==> src/rtl/chunk_if.sv <==
// Bundle of the chunk-assignment, sample-read and completion channels between
// a chunk master (which also fronts the sample memory) and one chunk slave.
//
// Valid/ready semantics for every channel here: a transfer happens on a rising
// clk edge where both valid and ready are 1. A sender holds valid and its payload
// stable until that edge. Ready may be asserted before valid and may be
// withdrawn freely. The read-response channel has no ready: a response is
// consumed on every edge where rd_rsp_valid is 1, and responses come back in
// request order.
interface chunk_if #(
  parameter int VCHANNELBITS = 3,
  parameter int SLAVEBITS    = 2
);
  logic                    asgn_valid;
  logic                    asgn_ready;
  logic [9:0]              asgn_chunk;
  logic [31:0]             asgn_start;
  logic [31:0]             asgn_end;
  logic [VCHANNELBITS-1:0] asgn_vc;

  logic                    rd_req_valid;
  logic                    rd_req_ready;
  logic [31:0]             rd_req_addr;
  logic                    rd_rsp_valid;
  logic [31:0]             rd_rsp_data;

  logic                    done_valid;
  logic                    done_ready;
  logic [9:0]              done_chunk;
  logic [VCHANNELBITS-1:0] done_vc;
  logic [SLAVEBITS-1:0]    done_slave;
  logic [31:0]             done_count;
  logic [47:0]             done_sum;

  logic                    proto_err;

  modport slave (
    input  asgn_valid, asgn_chunk, asgn_start, asgn_end, asgn_vc,
    output asgn_ready,
    output rd_req_valid, rd_req_addr,
    input  rd_req_ready, rd_rsp_valid, rd_rsp_data,
    output done_valid, done_chunk, done_vc, done_slave, done_count, done_sum,
    input  done_ready,
    output proto_err
  );

  modport master (
    output asgn_valid, asgn_chunk, asgn_start, asgn_end, asgn_vc,
    input  asgn_ready,
    input  rd_req_valid, rd_req_addr,
    output rd_req_ready, rd_rsp_valid, rd_rsp_data,
    input  done_valid, done_chunk, done_vc, done_slave, done_count, done_sum,
    output done_ready,
    input  proto_err
  );
endinterface

==> src/rtl/chunk_slave.sv <==
// Chunk slave: accepts a [start, end) index range, streams one read request
// per index with at most MAX_OUT responses outstanding, sums the returned
// samples (48-bit wrap) and reports chunk/vc/count/sum back to the master.
// Every output is a function of registers only; dbg_state exposes the FSM
// (0 IDLE, 1 ISSUE, 2 DRAIN, 3 REPORT).
module chunk_slave #(
  parameter int VCHANNELBITS = 3,
  parameter int SLAVEBITS    = 2,
  parameter int SLAVE_ID     = 0,
  parameter int MAX_OUT      = 4
) (
  input  logic       clk,
  input  logic       rst,
  chunk_if.slave     bus,
  output logic [1:0] dbg_state
);

  typedef enum logic [1:0] {
    IDLE   = 2'd0,
    ISSUE  = 2'd1,
    DRAIN  = 2'd2,
    REPORT = 2'd3
  } state_t;

  // MAX_OUT is limited to 1..15, so a 4-bit counter always suffices.
  localparam logic [3:0] MAX_OUT_L = 4'(MAX_OUT);

  state_t                  state;
  logic                    accepting;
  logic [3:0]              outstanding;
  logic [31:0]             next_idx;
  logic [31:0]             end_idx;
  logic [9:0]              cur_chunk;
  logic [VCHANNELBITS-1:0] cur_vc;
  logic [47:0]             sum;
  logic [31:0]             count;
  logic                    err_flag;

  logic req_fire;
  logic rsp_ok;

  // A response only counts when something is actually in flight.
  assign req_fire = bus.rd_req_valid && bus.rd_req_ready;
  assign rsp_ok   = bus.rd_rsp_valid && (outstanding != 4'd0);

  assign bus.asgn_ready   = accepting;
  assign bus.rd_req_valid = (state == ISSUE) && (outstanding < MAX_OUT_L);
  assign bus.rd_req_addr  = next_idx;
  assign bus.done_valid   = (state == REPORT);
  assign bus.done_chunk   = cur_chunk;
  assign bus.done_vc      = cur_vc;
  assign bus.done_slave   = SLAVEBITS'(SLAVE_ID);
  assign bus.done_count   = count;
  assign bus.done_sum     = sum;
  assign bus.proto_err    = err_flag;
  assign dbg_state        = state;

  // FSM, in-flight accounting and accumulation in one registered process.
  always_ff @(posedge clk) begin
    if (rst) begin
      state       <= IDLE;
      accepting   <= 1'b0;
      outstanding <= 4'd0;
      next_idx    <= 32'd0;
      end_idx     <= 32'd0;
      cur_chunk   <= 10'd0;
      cur_vc      <= '0;
      sum         <= 48'd0;
      count       <= 32'd0;
      err_flag    <= 1'b0;
    end else begin
      if (req_fire && !rsp_ok) begin
        outstanding <= outstanding + 4'd1;
      end else if (!req_fire && rsp_ok) begin
        outstanding <= outstanding - 4'd1;
      end

      if (rsp_ok) begin
        sum   <= sum + {16'd0, bus.rd_rsp_data};
        count <= count + 32'd1;
      end

      // Sticky: a response with nothing in flight, including stale ones
      // from before a reset.
      if (bus.rd_rsp_valid && (outstanding == 4'd0)) begin
        err_flag <= 1'b1;
      end

      case (state)
        IDLE: begin
          accepting <= 1'b1;
          if (bus.asgn_valid && accepting) begin
            accepting <= 1'b0;
            cur_chunk <= bus.asgn_chunk;
            cur_vc    <= bus.asgn_vc;
            next_idx  <= bus.asgn_start;
            end_idx   <= bus.asgn_end;
            sum       <= 48'd0;
            count     <= 32'd0;
            // Empty or inverted ranges report straight away.
            state     <= (bus.asgn_start < bus.asgn_end) ? ISSUE : REPORT;
          end
        end
        ISSUE: begin
          if (req_fire) begin
            next_idx <= next_idx + 32'd1;
            if (next_idx + 32'd1 == end_idx) begin
              state <= DRAIN;
            end
          end
        end
        DRAIN: begin
          if (outstanding == 4'd0) begin
            state <= REPORT;
          end
        end
        REPORT: begin
          if (bus.done_ready) begin
            state     <= IDLE;
            accepting <= 1'b1;
          end
        end
        default: state <= IDLE;
      endcase
    end
  end

endmodule

==> src/flat_wrapper.sv <==
// flat-port wrapper written by rule: the top's interface ports become plain ports
module chunk_slave_flat 
#(
  parameter int VCHANNELBITS = 3,
  parameter int SLAVEBITS    = 2,
  parameter int SLAVE_ID     = 0,
  parameter int MAX_OUT      = 4
)
  (clk, rst, dbg_state, bus_asgn_valid, bus_asgn_chunk, bus_asgn_start, bus_asgn_end, bus_asgn_vc, bus_asgn_ready, bus_rd_req_valid, bus_rd_req_addr, bus_rd_req_ready, bus_rd_rsp_valid, bus_rd_rsp_data, bus_done_valid, bus_done_chunk, bus_done_vc, bus_done_slave, bus_done_count, bus_done_sum, bus_done_ready, bus_proto_err);
  chunk_if #(.VCHANNELBITS(VCHANNELBITS), .SLAVEBITS(SLAVEBITS)) bus_i ();
  input  logic clk;
  input  logic rst;
  output logic [1:0] dbg_state;
  input wire logic [$bits(bus_i.asgn_valid)-1:0] bus_asgn_valid;
  input wire logic [$bits(bus_i.asgn_chunk)-1:0] bus_asgn_chunk;
  input wire logic [$bits(bus_i.asgn_start)-1:0] bus_asgn_start;
  input wire logic [$bits(bus_i.asgn_end)-1:0] bus_asgn_end;
  input wire logic [$bits(bus_i.asgn_vc)-1:0] bus_asgn_vc;
  output wire logic [$bits(bus_i.asgn_ready)-1:0] bus_asgn_ready;
  output wire logic [$bits(bus_i.rd_req_valid)-1:0] bus_rd_req_valid;
  output wire logic [$bits(bus_i.rd_req_addr)-1:0] bus_rd_req_addr;
  input wire logic [$bits(bus_i.rd_req_ready)-1:0] bus_rd_req_ready;
  input wire logic [$bits(bus_i.rd_rsp_valid)-1:0] bus_rd_rsp_valid;
  input wire logic [$bits(bus_i.rd_rsp_data)-1:0] bus_rd_rsp_data;
  output wire logic [$bits(bus_i.done_valid)-1:0] bus_done_valid;
  output wire logic [$bits(bus_i.done_chunk)-1:0] bus_done_chunk;
  output wire logic [$bits(bus_i.done_vc)-1:0] bus_done_vc;
  output wire logic [$bits(bus_i.done_slave)-1:0] bus_done_slave;
  output wire logic [$bits(bus_i.done_count)-1:0] bus_done_count;
  output wire logic [$bits(bus_i.done_sum)-1:0] bus_done_sum;
  input wire logic [$bits(bus_i.done_ready)-1:0] bus_done_ready;
  output wire logic [$bits(bus_i.proto_err)-1:0] bus_proto_err;
  assign bus_i.asgn_valid = bus_asgn_valid;
  assign bus_i.asgn_chunk = bus_asgn_chunk;
  assign bus_i.asgn_start = bus_asgn_start;
  assign bus_i.asgn_end = bus_asgn_end;
  assign bus_i.asgn_vc = bus_asgn_vc;
  assign bus_asgn_ready = bus_i.asgn_ready;
  assign bus_rd_req_valid = bus_i.rd_req_valid;
  assign bus_rd_req_addr = bus_i.rd_req_addr;
  assign bus_i.rd_req_ready = bus_rd_req_ready;
  assign bus_i.rd_rsp_valid = bus_rd_rsp_valid;
  assign bus_i.rd_rsp_data = bus_rd_rsp_data;
  assign bus_done_valid = bus_i.done_valid;
  assign bus_done_chunk = bus_i.done_chunk;
  assign bus_done_vc = bus_i.done_vc;
  assign bus_done_slave = bus_i.done_slave;
  assign bus_done_count = bus_i.done_count;
  assign bus_done_sum = bus_i.done_sum;
  assign bus_i.done_ready = bus_done_ready;
  assign bus_proto_err = bus_i.proto_err;
  chunk_slave #(.VCHANNELBITS(VCHANNELBITS), .SLAVEBITS(SLAVEBITS), .SLAVE_ID(SLAVE_ID), .MAX_OUT(MAX_OUT)) u_core (.clk(clk), .rst(rst), .bus(bus_i), .dbg_state(dbg_state));
endmodule
==> config.mk <==
export PLATFORM = asap7
export DESIGN_NAME = chunk_slave_flat
export DESIGN_NICKNAME = d
export VERILOG_FILES = /design/src/rtl/chunk_if.sv /design/src/rtl/chunk_slave.sv /design/src/flat_wrapper.sv
export SDC_FILE = /design/constraint.sdc
export NUM_CORES = 1
export LEC_CHECK = 0
export BUFFER_PORTS_ARGS = -buffer_cell BUFx2_ASAP7_75t_R
export CAP_MARGIN = 10
export CORE_UTILIZATION = 50
export CORNER = TC
export DETAILED_ROUTE_END_ITERATION = 10
export GPL_ROUTABILITY_DRIVEN = 0
export PLACE_DENSITY_LB_ADDON = 0.3
export SETUP_SLACK_MARGIN = 5.0
export SYNTH_ARGS = -nofsm -noshare
export SYNTH_HDL_FRONTEND = slang
export SYNTH_SLANG_ARGS = --single-unit
==> constraint.sdc <==
# times in ps, capacitances in fF
create_clock -name clk -period 530 [get_ports clk]
set_input_delay 106 -clock clk [delete_from_list [all_inputs] [get_ports clk]]
set_output_delay 106 -clock clk [all_outputs]
set_load 2 [all_outputs]
# ---- Word-level counts from Yosys, hierarchy flattened
# Cells that the tools add are included.
dict set report totals {
  register_bits 165
  input_bits 115
}
dict set report classes {
  add_sub_neg 5
  n_lt_le_gt_ge 2
  eq_ne 9
  n_mux 21
  reduce_logical 19
}
# op count
set ops {}
lappend ops {{32-bit two-way mux} 5}
lappend ops {{48-bit two-way mux} 3}
lappend ops {{32-bit by 1-bit adder with 32-bit output (second input constant)} 2}
lappend ops {{32-bit one-hot mux with 2 select lines} 1}
lappend ops {{48-bit by 32-bit adder with 48-bit output} 1}
lappend ops {{32-bit == test} 1}
lappend ops {{32-bit less-than comparator} 1}
lappend ops {{2-bit two-way mux} 6}
lappend ops {{4-bit two-way mux} 2}
lappend ops {{2-bit by 1-bit inequality test with 1-bit output (second input constant)} 4}
lappend ops {{2-bit one-hot mux with 4 select lines} 1}
lappend ops {{1-bit logical AND} 7}
lappend ops {{2-bit nonzero test} 3}
lappend ops {{5-bit AND reduction} 1}
lappend ops {{4-bit by 1-bit adder with 4-bit output (second input constant)} 1}
lappend ops {{2-bit == test (second input constant)} 2}
lappend ops {{4-bit zero test} 1}
lappend ops {{4-bit by 3-bit less-than comparator with 1-bit output (second input constant)} 1}
lappend ops {{2-bit AND reduction} 2}
lappend ops {{4-bit nonzero test} 1}
lappend ops {{4-bit by 1-bit subtractor with 4-bit output (second input constant)} 1}
lappend ops {{3-bit AND reduction} 1}
lappend ops {{2-bit by 1-bit == test with 1-bit output (second input constant)} 1}
lappend ops {{1-bit zero test} 2}
lappend ops {{other kinds (4)} 5}

# ---- Logic depth before layout (Yosys ltp)
# Gate-level depths: netlist of the first run.
dict set report logic_depth {
  ltp_word 7
  depth_mapped 13
}

# ---- Worst setup path before layout of the first run
# OpenSTA, ideal clock, no wires.
dict set report synth_path {
  kind {input to register}
  startpoint {input port bus_rd_rsp_valid}
  endpoint {register u_core.count[30], in the netlist u_core.bus.done_count[30]}
  arrival_time_ps 503.7
  setup_slack_ps 6.1
  path_stages 10
  n_path_buf 0
  path_cell_list {INVx1 > OR5x1 > OR3x1 > OR5x1 > OR5x1 > OR3x1 > OR4x1 > OR3x1 > NAND2x1 > AND3x2}
}
dict set report synth_via {
  elab_chain_cells 4
}
# item line_no
set synth_lines {}
lappend synth_lines {{start, declared} flat_wrapper.sv:23} ;# input wire logic [$bits(bus_i.rd_rsp_valid)-1:0] bus_rd_rsp_valid;
lappend synth_lines {{1-bit logical AND (*)} chunk_slave.sv:44} ;# assign rsp_ok = bus.rd_rsp_valid && (outstanding != 4'd0);
lappend synth_lines {{32-bit two-way mux (*)} chunk_slave.sv:78} ;# if (rsp_ok) begin
lappend synth_lines {{32-bit two-way mux} chunk_slave.sv:92} ;# if (bus.asgn_valid && accepting) begin
lappend synth_lines {{32-bit two-way mux (*)} chunk_slave.sv:89} ;# case (state)
lappend synth_lines {{end signal, assigned} chunk_slave.sv:80} ;# count <= count + 32'd1;
lappend synth_lines {{end, declared} chunk_slave.sv:36} ;# logic [31:0] count;
# Mark *: on every way between the ends. The rest lies on a longest branch, timed or not.
# A chain may end at the register's enable or synchronous reset.

# ---- Worst setup path after layout of the first run
dict set report layout_path {
  startpoint {register u_core.next_idx[0], in the netlist u_core.bus.rd_req_addr[0]}
  endpoint {register u_core.state[1], in the netlist u_core.dbg_state[1]}
}
dict set report layout_via {
  elab_chain_cells 4
}
# item line_no
set layout_lines {}
lappend layout_lines {{start, declared} chunk_slave.sv:31} ;# logic [31:0] next_idx;
lappend layout_lines {{start signal, assigned} chunk_slave.sv:96} ;# next_idx <= bus.asgn_start;
lappend layout_lines {{start signal, assigned} chunk_slave.sv:106} ;# next_idx <= next_idx + 32'd1;
lappend layout_lines {{32-bit by 1-bit adder with 32-bit output} chunk_slave.sv:107} ;# if (next_idx + 32'd1 == end_idx) begin
lappend layout_lines {{32-bit == test} chunk_slave.sv:107}
lappend layout_lines {{2-bit inequality test (no source line)} --}
lappend layout_lines {{5-bit AND reduction (no source line)} --}
lappend layout_lines {{end signal, assigned} chunk_slave.sv:101} ;# state <= (bus.asgn_start < bus.asgn_end) ? ISSUE : REPORT;
lappend layout_lines {{end, declared} chunk_slave.sv:28} ;# state_t state;
# No other way between the ends.

==> impl_metrics.csv, run 1 <==
group,metric,value,unit
run_status,status,"completed",
placed_design,hpwl,3360,um
critical_path,reg2reg_slack,15,ps
power_and_ir_drop,vdd_drop_max,0.00300,V
detailed_routing,ant_nets,0,
power_and_ir_drop,pwr-share-seq,30.7,%
floorplan,std_cell_rows,69,
critical_path,crit_required,612,ps
placed_design,portBuffers,245,
placed_design,dp_slack,14.2,ps
cts,cts_num_sinks,165,
worst_hold_path,hp-class,"in2reg",
critical_path,worstSetupStartpointType,"register",
timing,fmax,1940,MHz
global_route,gr-usage-m2,27.3,%
critical_path,arrival,598,ps
cts,numCtsBuffers,17,
power_and_ir_drop,clkPwrFrac,17.5,%
job,max_cap_viol_count,0,
yosys,ys_top_cells_by_area,"DFFHQNx1 27%, XNOR2x2 9.6%, OA211x2 6.4%",
timing,hold_viol_final,0,
timing,fin_ws,14.7,ps
global_route,grt_pass1_wl,6650,um
floorplan,core_area,352,sq um
critical_path,path_class,"reg2reg",
global_route,use_m3,22.2,%
global_route,grt_start_max_net_pins,68,
yosys,async_flop_share,0,%
cts,clk_pin_slew_worst_paths,19,ps
yosys,yosysSeqAreaShare,26.7,%
power_and_ir_drop,p_comb_share,51.8,%
timing,layout_min_cycle_time,515,ps
timing,rsz0062_at_grt,"no",
yosys,synth_area_per_cell,0.119,sq um
timing,final.period_utilization,97.2,%
cts,tritoncts,"built",
yosys,synth_cell_types,40,
yosys,synth_area_leader_cell,"DFFHQNx1",
yosys,synth_flop_cell,"DFFHQNx1",
critical_path,endpoint,"u_core.dbg_state[1]$_SDFFE_PP0P_",
power_and_ir_drop,switching_share,38.4,%
floorplan,die_h,21.0,um
critical_path,crit_path_max_fanout,10,
timing,fin_tns_setup,0,ps
final_layout,nFillCells,1948,
timing,slew_violations,0,
floorplan,dieWidth,21.0,um
timing,finClkSkew,6.37,ps
final_layout,fin_nets,1844,
power_and_ir_drop,leakagePower,192,nW
cts,root_buffer,"BUFx4",
global_route,grt.total_usage,11.8,%
detailed_routing,wl,4340,um
critical_path,timing.rr.start,"u_core.bus.rd_req_addr[0]$_SDFFE_PP0P_",
critical_path,r2r_end,"u_core.dbg_state[1]$_SDFFE_PP0P_",
power_and_ir_drop,powerDensity,9730,nW/um^2
final_layout,n_antenna_cell,0,
detailed_routing,vias_per_cell,7.81,
power_and_ir_drop,p_switching,766,uW
timing,maxSlewHeadroom,34.1,%
final_layout,seq_area,48.1,sq um
yosys,yosysTopAreaCellShare,26.7,%
final_layout,area_growth,14.0,%
cts,cts_hold_buf,0,
global_route,grt_overflow_total,0,
final_layout,drive_above_1_share,44.9,%
detailed_routing,drtIter0Drc,287,
global_route,gr-usage-m4,4.87,%
global_route,grt_pass1_vias,13400,
detailed_routing,wl_per_cell,2.31,um
final_layout,most-common-layout-cells,"247 x BUFx2, 198 x INVx1, 165 x DFFHQNx1",
floorplan,fp.dieArea,440,sq um
critical_path,reg2reg_depth,10,
yosys,syn_area,180,sq um
final_layout,layout_commonest_cell,"BUFx2",
global_route,grt.busiest_layer,"M2",
cts,cts_setup_buffers,0,
cts,clk_latency,89,ps
detailed_routing,routed-via-count,14700,
detailed_routing,drc,0,
final_layout,multi_input_area,118,sq um
timing,setup-violations-final,0,
floorplan,start_util,51.1,%
critical_path,critPathLaunch,"u_core.bus.rd_req_addr[0]$_SDFFE_PP0P_",
detailed_routing,drt_first_pass_iters,4,
floorplan,io_pins,248,
timing,worst_slew_pin_slew,211,ps
yosys,ys_ff_latch,165,
power_and_ir_drop,p_int,1.23,mW
yosys,syn_inst,1507,
cts,postCtsResizedCells,0,
cts,htreeDepth,4,
yosys,yosysWarnings,1,
critical_path,crit_path_end_kind,"register",
cts,cts_buffer_depth,2,
power_and_ir_drop,p_total,1.99,mW
power by group through the flow:
stage	registers [mW]	clock network, mW	logic, mW
after global placement	0.625	0	1.02
after global routing	0.618	0.363	1.08
after floorplan	0.612	0	0.860
after CTS	0.612	0.351	1.03
after detailed placement	0.626	0	1.03
final	0.613	0.349	1.03
cell usage after synthesis, types with 6 or more instances:
cell      instances
AND2x2          124
OR4x1            46
NOR3x1            6
OAI22x1           8
AO22x1           13
OR5x1            17
MAJx2            27
XNOR2x2         108
DFFHQNx1        165
AND3x1           75
OA211x2          98
BUFx2            69
NOR2x1           37
NAND2x1         100
INVx1           199
AOI21x1          23
AO21x1           84
AND4x1           15
NAND3x1           7
AO32x1            7
OA21x2           32
OR2x2            51
OAI21x1          35
XOR2x2           25
OR3x1            77
AOI211x1         11
AO221x1          17
metal layers:
metal  routed length (um)  part of all wire (%)  up-vias
M1                      -                     -     5633
M2                   1670                    39     7883
M3                   1960                    45      952
M4                    521                    12      183
M5                    180                   4.1        2
M6                      0                     0        0
M7                      0                     0        -
worst max-delay path, stage by stage, from the launching register on:
cell	delay, ps
DFFHQNx1	76
OR5x2	77
OR3x1	62
OR5x1	71
AND3x1	26
OR4x1	37
OR3x1	30
OR4x1	41
OAI22x1	29
NOR3x1	29
AO31x2	26
worst min path at each step:
stage                                             startpoint                            endpoint  slack [ps]  depth (start not counted)
after floorplan           u_core.bus.done_sum[37]$_SDFF_PP0_  u_core.bus.done_sum[37]$_SDFF_PP0_          62                          1
after global placement    u_core.bus.done_sum[37]$_SDFF_PP0_  u_core.bus.done_sum[37]$_SDFF_PP0_          67                          1
after detailed placement  u_core.bus.done_sum[37]$_SDFF_PP0_  u_core.bus.done_sum[37]$_SDFF_PP0_          68                          1
after CTS                                   bus_asgn_end[13]     u_core.end_idx[13]$_SDFFE_PP0P_          46                          2
after global routing                        bus_asgn_end[12]     u_core.end_idx[12]$_SDFFE_PP0P_          43                          2
final                                       bus_asgn_end[13]     u_core.end_idx[13]$_SDFFE_PP0P_          49                          2
cell families (layout without fill, tap and decap cells):
logic type                 Yosys count  count (layout)  synth area share, %
AOI/OAI and AO/OA                  348             348                 22.7
xor gates and xnor gates           134             134                 12.0
adders and majority gates           29              29                 2.20
buffers and inverters              268             499                 7.63
DFF                                165             165                 26.7
other                                1               2               0.0243
and+or+nand+nor                    562             562                 28.7
metrics by stage:
stage	cell area [sq um]	instances	util [%]	hold WS [ps]
final	205	1877	58.2	48.8
after global routing	205	1877	58.2	43.5
after CTS	205	1877	58.2	46.5
after detailed placement	199	1846	56.5	67.6
after global placement	199	1846	56.5	67.1
after floorplan	180	1508	-	62.0
cell type report:
| type | count | share of cell area [%] |
|---|---|---|
| clock inverters | 9 | 0.775 |
| multi-input cells | 1073 | 57.6 |
| tie cells | 2 | 0.0427 |
| clock buffers | 22 | 2.20 |
| inverters | 199 | 4.25 |
| flip-flops and latches | 165 | 23.5 |
| repair buffers | 269 | 9.74 |
| well taps | 138 | 1.96 |
registers in the layout, summed over array words and instances, names as in the netlist, 2 cells and up:
name	cells
u_core.bus.done_sum	48
u_core.outstanding	4
u_core.bus.rd_req_addr	32
u_core.end_idx	32
u_core.bus.done_vc	3
u_core.bus.done_count	32
u_core.bus.done_chunk	10
u_core.dbg_state	2
No activity file was read; power rests on OpenSTA's default activity.
==> inputs of run 2 (changes only) <==
--- a/config.mk
+++ b/config.mk
@@ -10,4 +10,5 @@
 export CORE_UTILIZATION = 50
 export CORNER = TC
+export CTS_CLUSTER_SIZE = 10
 export DETAILED_ROUTE_END_ITERATION = 10
 export GPL_ROUTABILITY_DRIVEN = 0
==> constraint.sdc (replaced) <==
# times in ps, capacitances in fF
create_clock -name clk -period 520 [get_ports clk]
set_input_delay 78 -clock clk [delete_from_list [all_inputs] [get_ports clk]]
set_output_delay 78 -clock clk [all_outputs]
set_load 2 [all_outputs]
==> impl_metrics.csv, run 2 (synthesis results as in run 1) <==
group,metric,value,unit
final_layout,layout_commonest_cell,"BUFx2",
cts,tritoncts,"built",
critical_path,arrival,580,ps
placed_design,place_area,199,sq um
critical_path,cp_cell_sequence,"OR5x1 > OR3x1 > OR5x1 > AND3x1 > OR4x1 > OR3x1 > OR4x1 > OAI22x1 > NOR3x1 > AO31x2",
power_and_ir_drop,vdd_drop_max,0.00328,V
cts,postCtsResizedCells,0,
critical_path,path_class,"reg2reg",
power_and_ir_drop,leakagePower,193,nW
cts,cts_num_sinks,165,
global_route,grt_start_max_net_pins,67,
detailed_routing,drtIter0Drc,344,
critical_path,crit_path_max_fanout,10,
critical_path,crit_required,603,ps
critical_path,reg2reg_slack,23,ps
run_status,status,"completed",
final_layout,most-common-layout-cells,"247 x BUFx2, 198 x INVx1, 165 x DFFHQNx1",
final_layout,largest_reg_flops,48,
floorplan,fp.dieArea,440,sq um
critical_path,worstSetupStartpointType,"register",
floorplan,std_cell_rows,69,
critical_path,timing.rr.start,"u_core.bus.rd_req_addr[2]$_SDFFE_PP0P_",
detailed_routing,wl,4450,um
critical_path,crit_path_end_kind,"register",
power_and_ir_drop,p_total,2.04,mW
cts,htreeDepth,4,
global_route,grt_pass1_wl,6760,um
timing,fin_ws,22.8,ps
cts,cts_setup_buffers,0,
global_route,grt_pass1_vias,13700,
timing,setup-violations-final,0,
final_layout,multi_input_area,118,sq um
final_layout,fin_nets,1849,
timing,slew_violations,0,
critical_path,slowest_stage,"OR5x1",
cts,numCtsBuffers,17,
placed_design,place_inst,1851,
timing,fmax,2010,MHz
timing,worst_slew_pin_slew,176,ps
floorplan,die_h,21.0,um
timing,layout_min_cycle_time,497,ps
critical_path,max_stage_delay,79,ps
worst_hold_path,hold_start,"bus_asgn_end[13]",
timing,hold_viol_final,0,
detailed_routing,vias_per_cell,7.81,
floorplan,core_area,352,sq um
global_route,grt_overflow_total,0,
worst_hold_path,holdPathEnd,"u_core.end_idx[13]$_SDFFE_PP0P_",
timing,rsz0062_at_grt,"no",
detailed_routing,wl_per_cell,2.37,um
power_and_ir_drop,powerDensity,9950,nW/um^2
power_and_ir_drop,p_comb_share,52.1,%
critical_path,reg2reg_depth,10,
final_layout,drive_above_1_share,45.0,%
critical_path,r2r_end,"u_core.dbg_state[1]$_SDFFE_PP0P_",
floorplan,start_util,51.1,%
timing,final.period_utilization,95.6,%
global_route,grt.total_usage,12.0,%
final_layout,n_antenna_cell,0,
timing,finClkSkew,6.62,ps
power_and_ir_drop,pwr-share-seq,30.5,%
detailed_routing,ant_nets,0,
critical_path,critPathTopFamily,"simple AND/OR/NAND/NOR gates",
cts,cts_hold_buf,0,
detailed_routing,drt_first_pass_iters,4,
worst_hold_path,hp-class,"in2reg",
power_and_ir_drop,p_int,1.26,mW
placed_design,hpwl,3450,um
power_and_ir_drop,p_switching,786,uW
timing,maxSlewHeadroom,45.1,%
power_and_ir_drop,switching_share,38.5,%
cts,root_buffer,"BUFx4",
job,max_cap_viol_count,0,
cts,clk_latency,89,ps
timing,fin_tns_setup,0,ps
cts,cts_buffer_depth,2,
final_layout,fin_cells,1882,
detailed_routing,drc,0,
worst_hold_path,hold_path_depth,2,
power_and_ir_drop,clkPwrFrac,17.4,%
final_layout,nFillCells,1962,
placed_design,portBuffers,245,
final_layout,area_growth,14.1,%
placed_design,dp_slack,23.3,ps
floorplan,dieWidth,21.0,um
critical_path,crit_buf_inv,0,
detailed_routing,routed-via-count,14700,
floorplan,io_pins,248,
cts,clk_pin_slew_worst_paths,19,ps
final_layout,final_area,205,sq um
final_layout,seq_area,48.1,sq um
run 2: changes by cell type in the layout (fill, tap and decap cells not counted), sizes merged:
| cell | change |
|---|---|
| BUF | +5 |
| INV | +1 |
| CKINVDC | -1 |
run 2: worst max path at each step:
stage	end	from	cells after the start
floorplan	u_core.bus.done_count[30]$_SDFF_PP0_	u_core.outstanding[2]$_SDFFE_PP0P_	10
global placement	u_core.bus.done_count[30]$_SDFF_PP0_	bus_rd_rsp_valid	11
detailed placement	u_core.bus.done_count[30]$_SDFF_PP0_	bus_rd_rsp_valid	11
CTS	u_core.dbg_state[1]$_SDFFE_PP0P_	u_core.bus.rd_req_addr[2]$_SDFFE_PP0P_	10
global route	u_core.dbg_state[1]$_SDFFE_PP0P_	u_core.bus.rd_req_addr[2]$_SDFFE_PP0P_	10
finish	u_core.dbg_state[1]$_SDFFE_PP0P_	u_core.bus.rd_req_addr[2]$_SDFFE_PP0P_	10
run 2: per-stage QoR:
step	hold WS [ps]	utilization, %
after global placement	64.6	56.6
final	21.2	58.3
after detailed placement	67.0	56.6
after CTS	20.0	58.3
after global routing	17.3	58.3
after floorplan	62.0	-
run 2: final cells by class:
| type | instances | share of cell area (%) |
|---|---|---|
| Clock inverter | 9 | 0.682 |
| Timing Repair Buffer | 274 | 9.96 |
| Clock buffer | 22 | 2.19 |
| Multi-Input combinational cell | 1073 | 57.5 |
| Sequential cell | 165 | 23.4 |
| Tie cell | 2 | 0.0426 |
| Inverter | 199 | 4.25 |
| Tap cell | 138 | 1.96 |
run 2: per-layer routing:
layer / part of all wire, % / GRT usage (%) / vias up / routed length [um]
M1: - / - / 5642 / -
M2: 38 / 27.2 / 7940 / 1680
M3: 46 / 23.3 / 949 / 2050
M4: 12 / 5.04 / 169 / 555
M5: 3.7 / 3.09 / 2 / 165
M6: 0 / 0 / 0 / 0
M7: 0 / 0 / - / 0
run 2: worst reg2reg max path, delay by kind of cell, from the launching register on:
kind,cells,stage delay (ps)
compound gates,2,55
simple gates,8,373
flops,1,65
run 2: power groups by stage:
stage | logic (mW) | clock network, mW | registers, mW
final | 1.06 | 0.356 | 0.622
after global placement | 1.05 | 0 | 0.634
after CTS | 1.06 | 0.358 | 0.622
after floorplan | 0.877 | 0 | 0.624
after global routing | 1.11 | 0.371 | 0.627
after detailed placement | 1.06 | 0 | 0.635
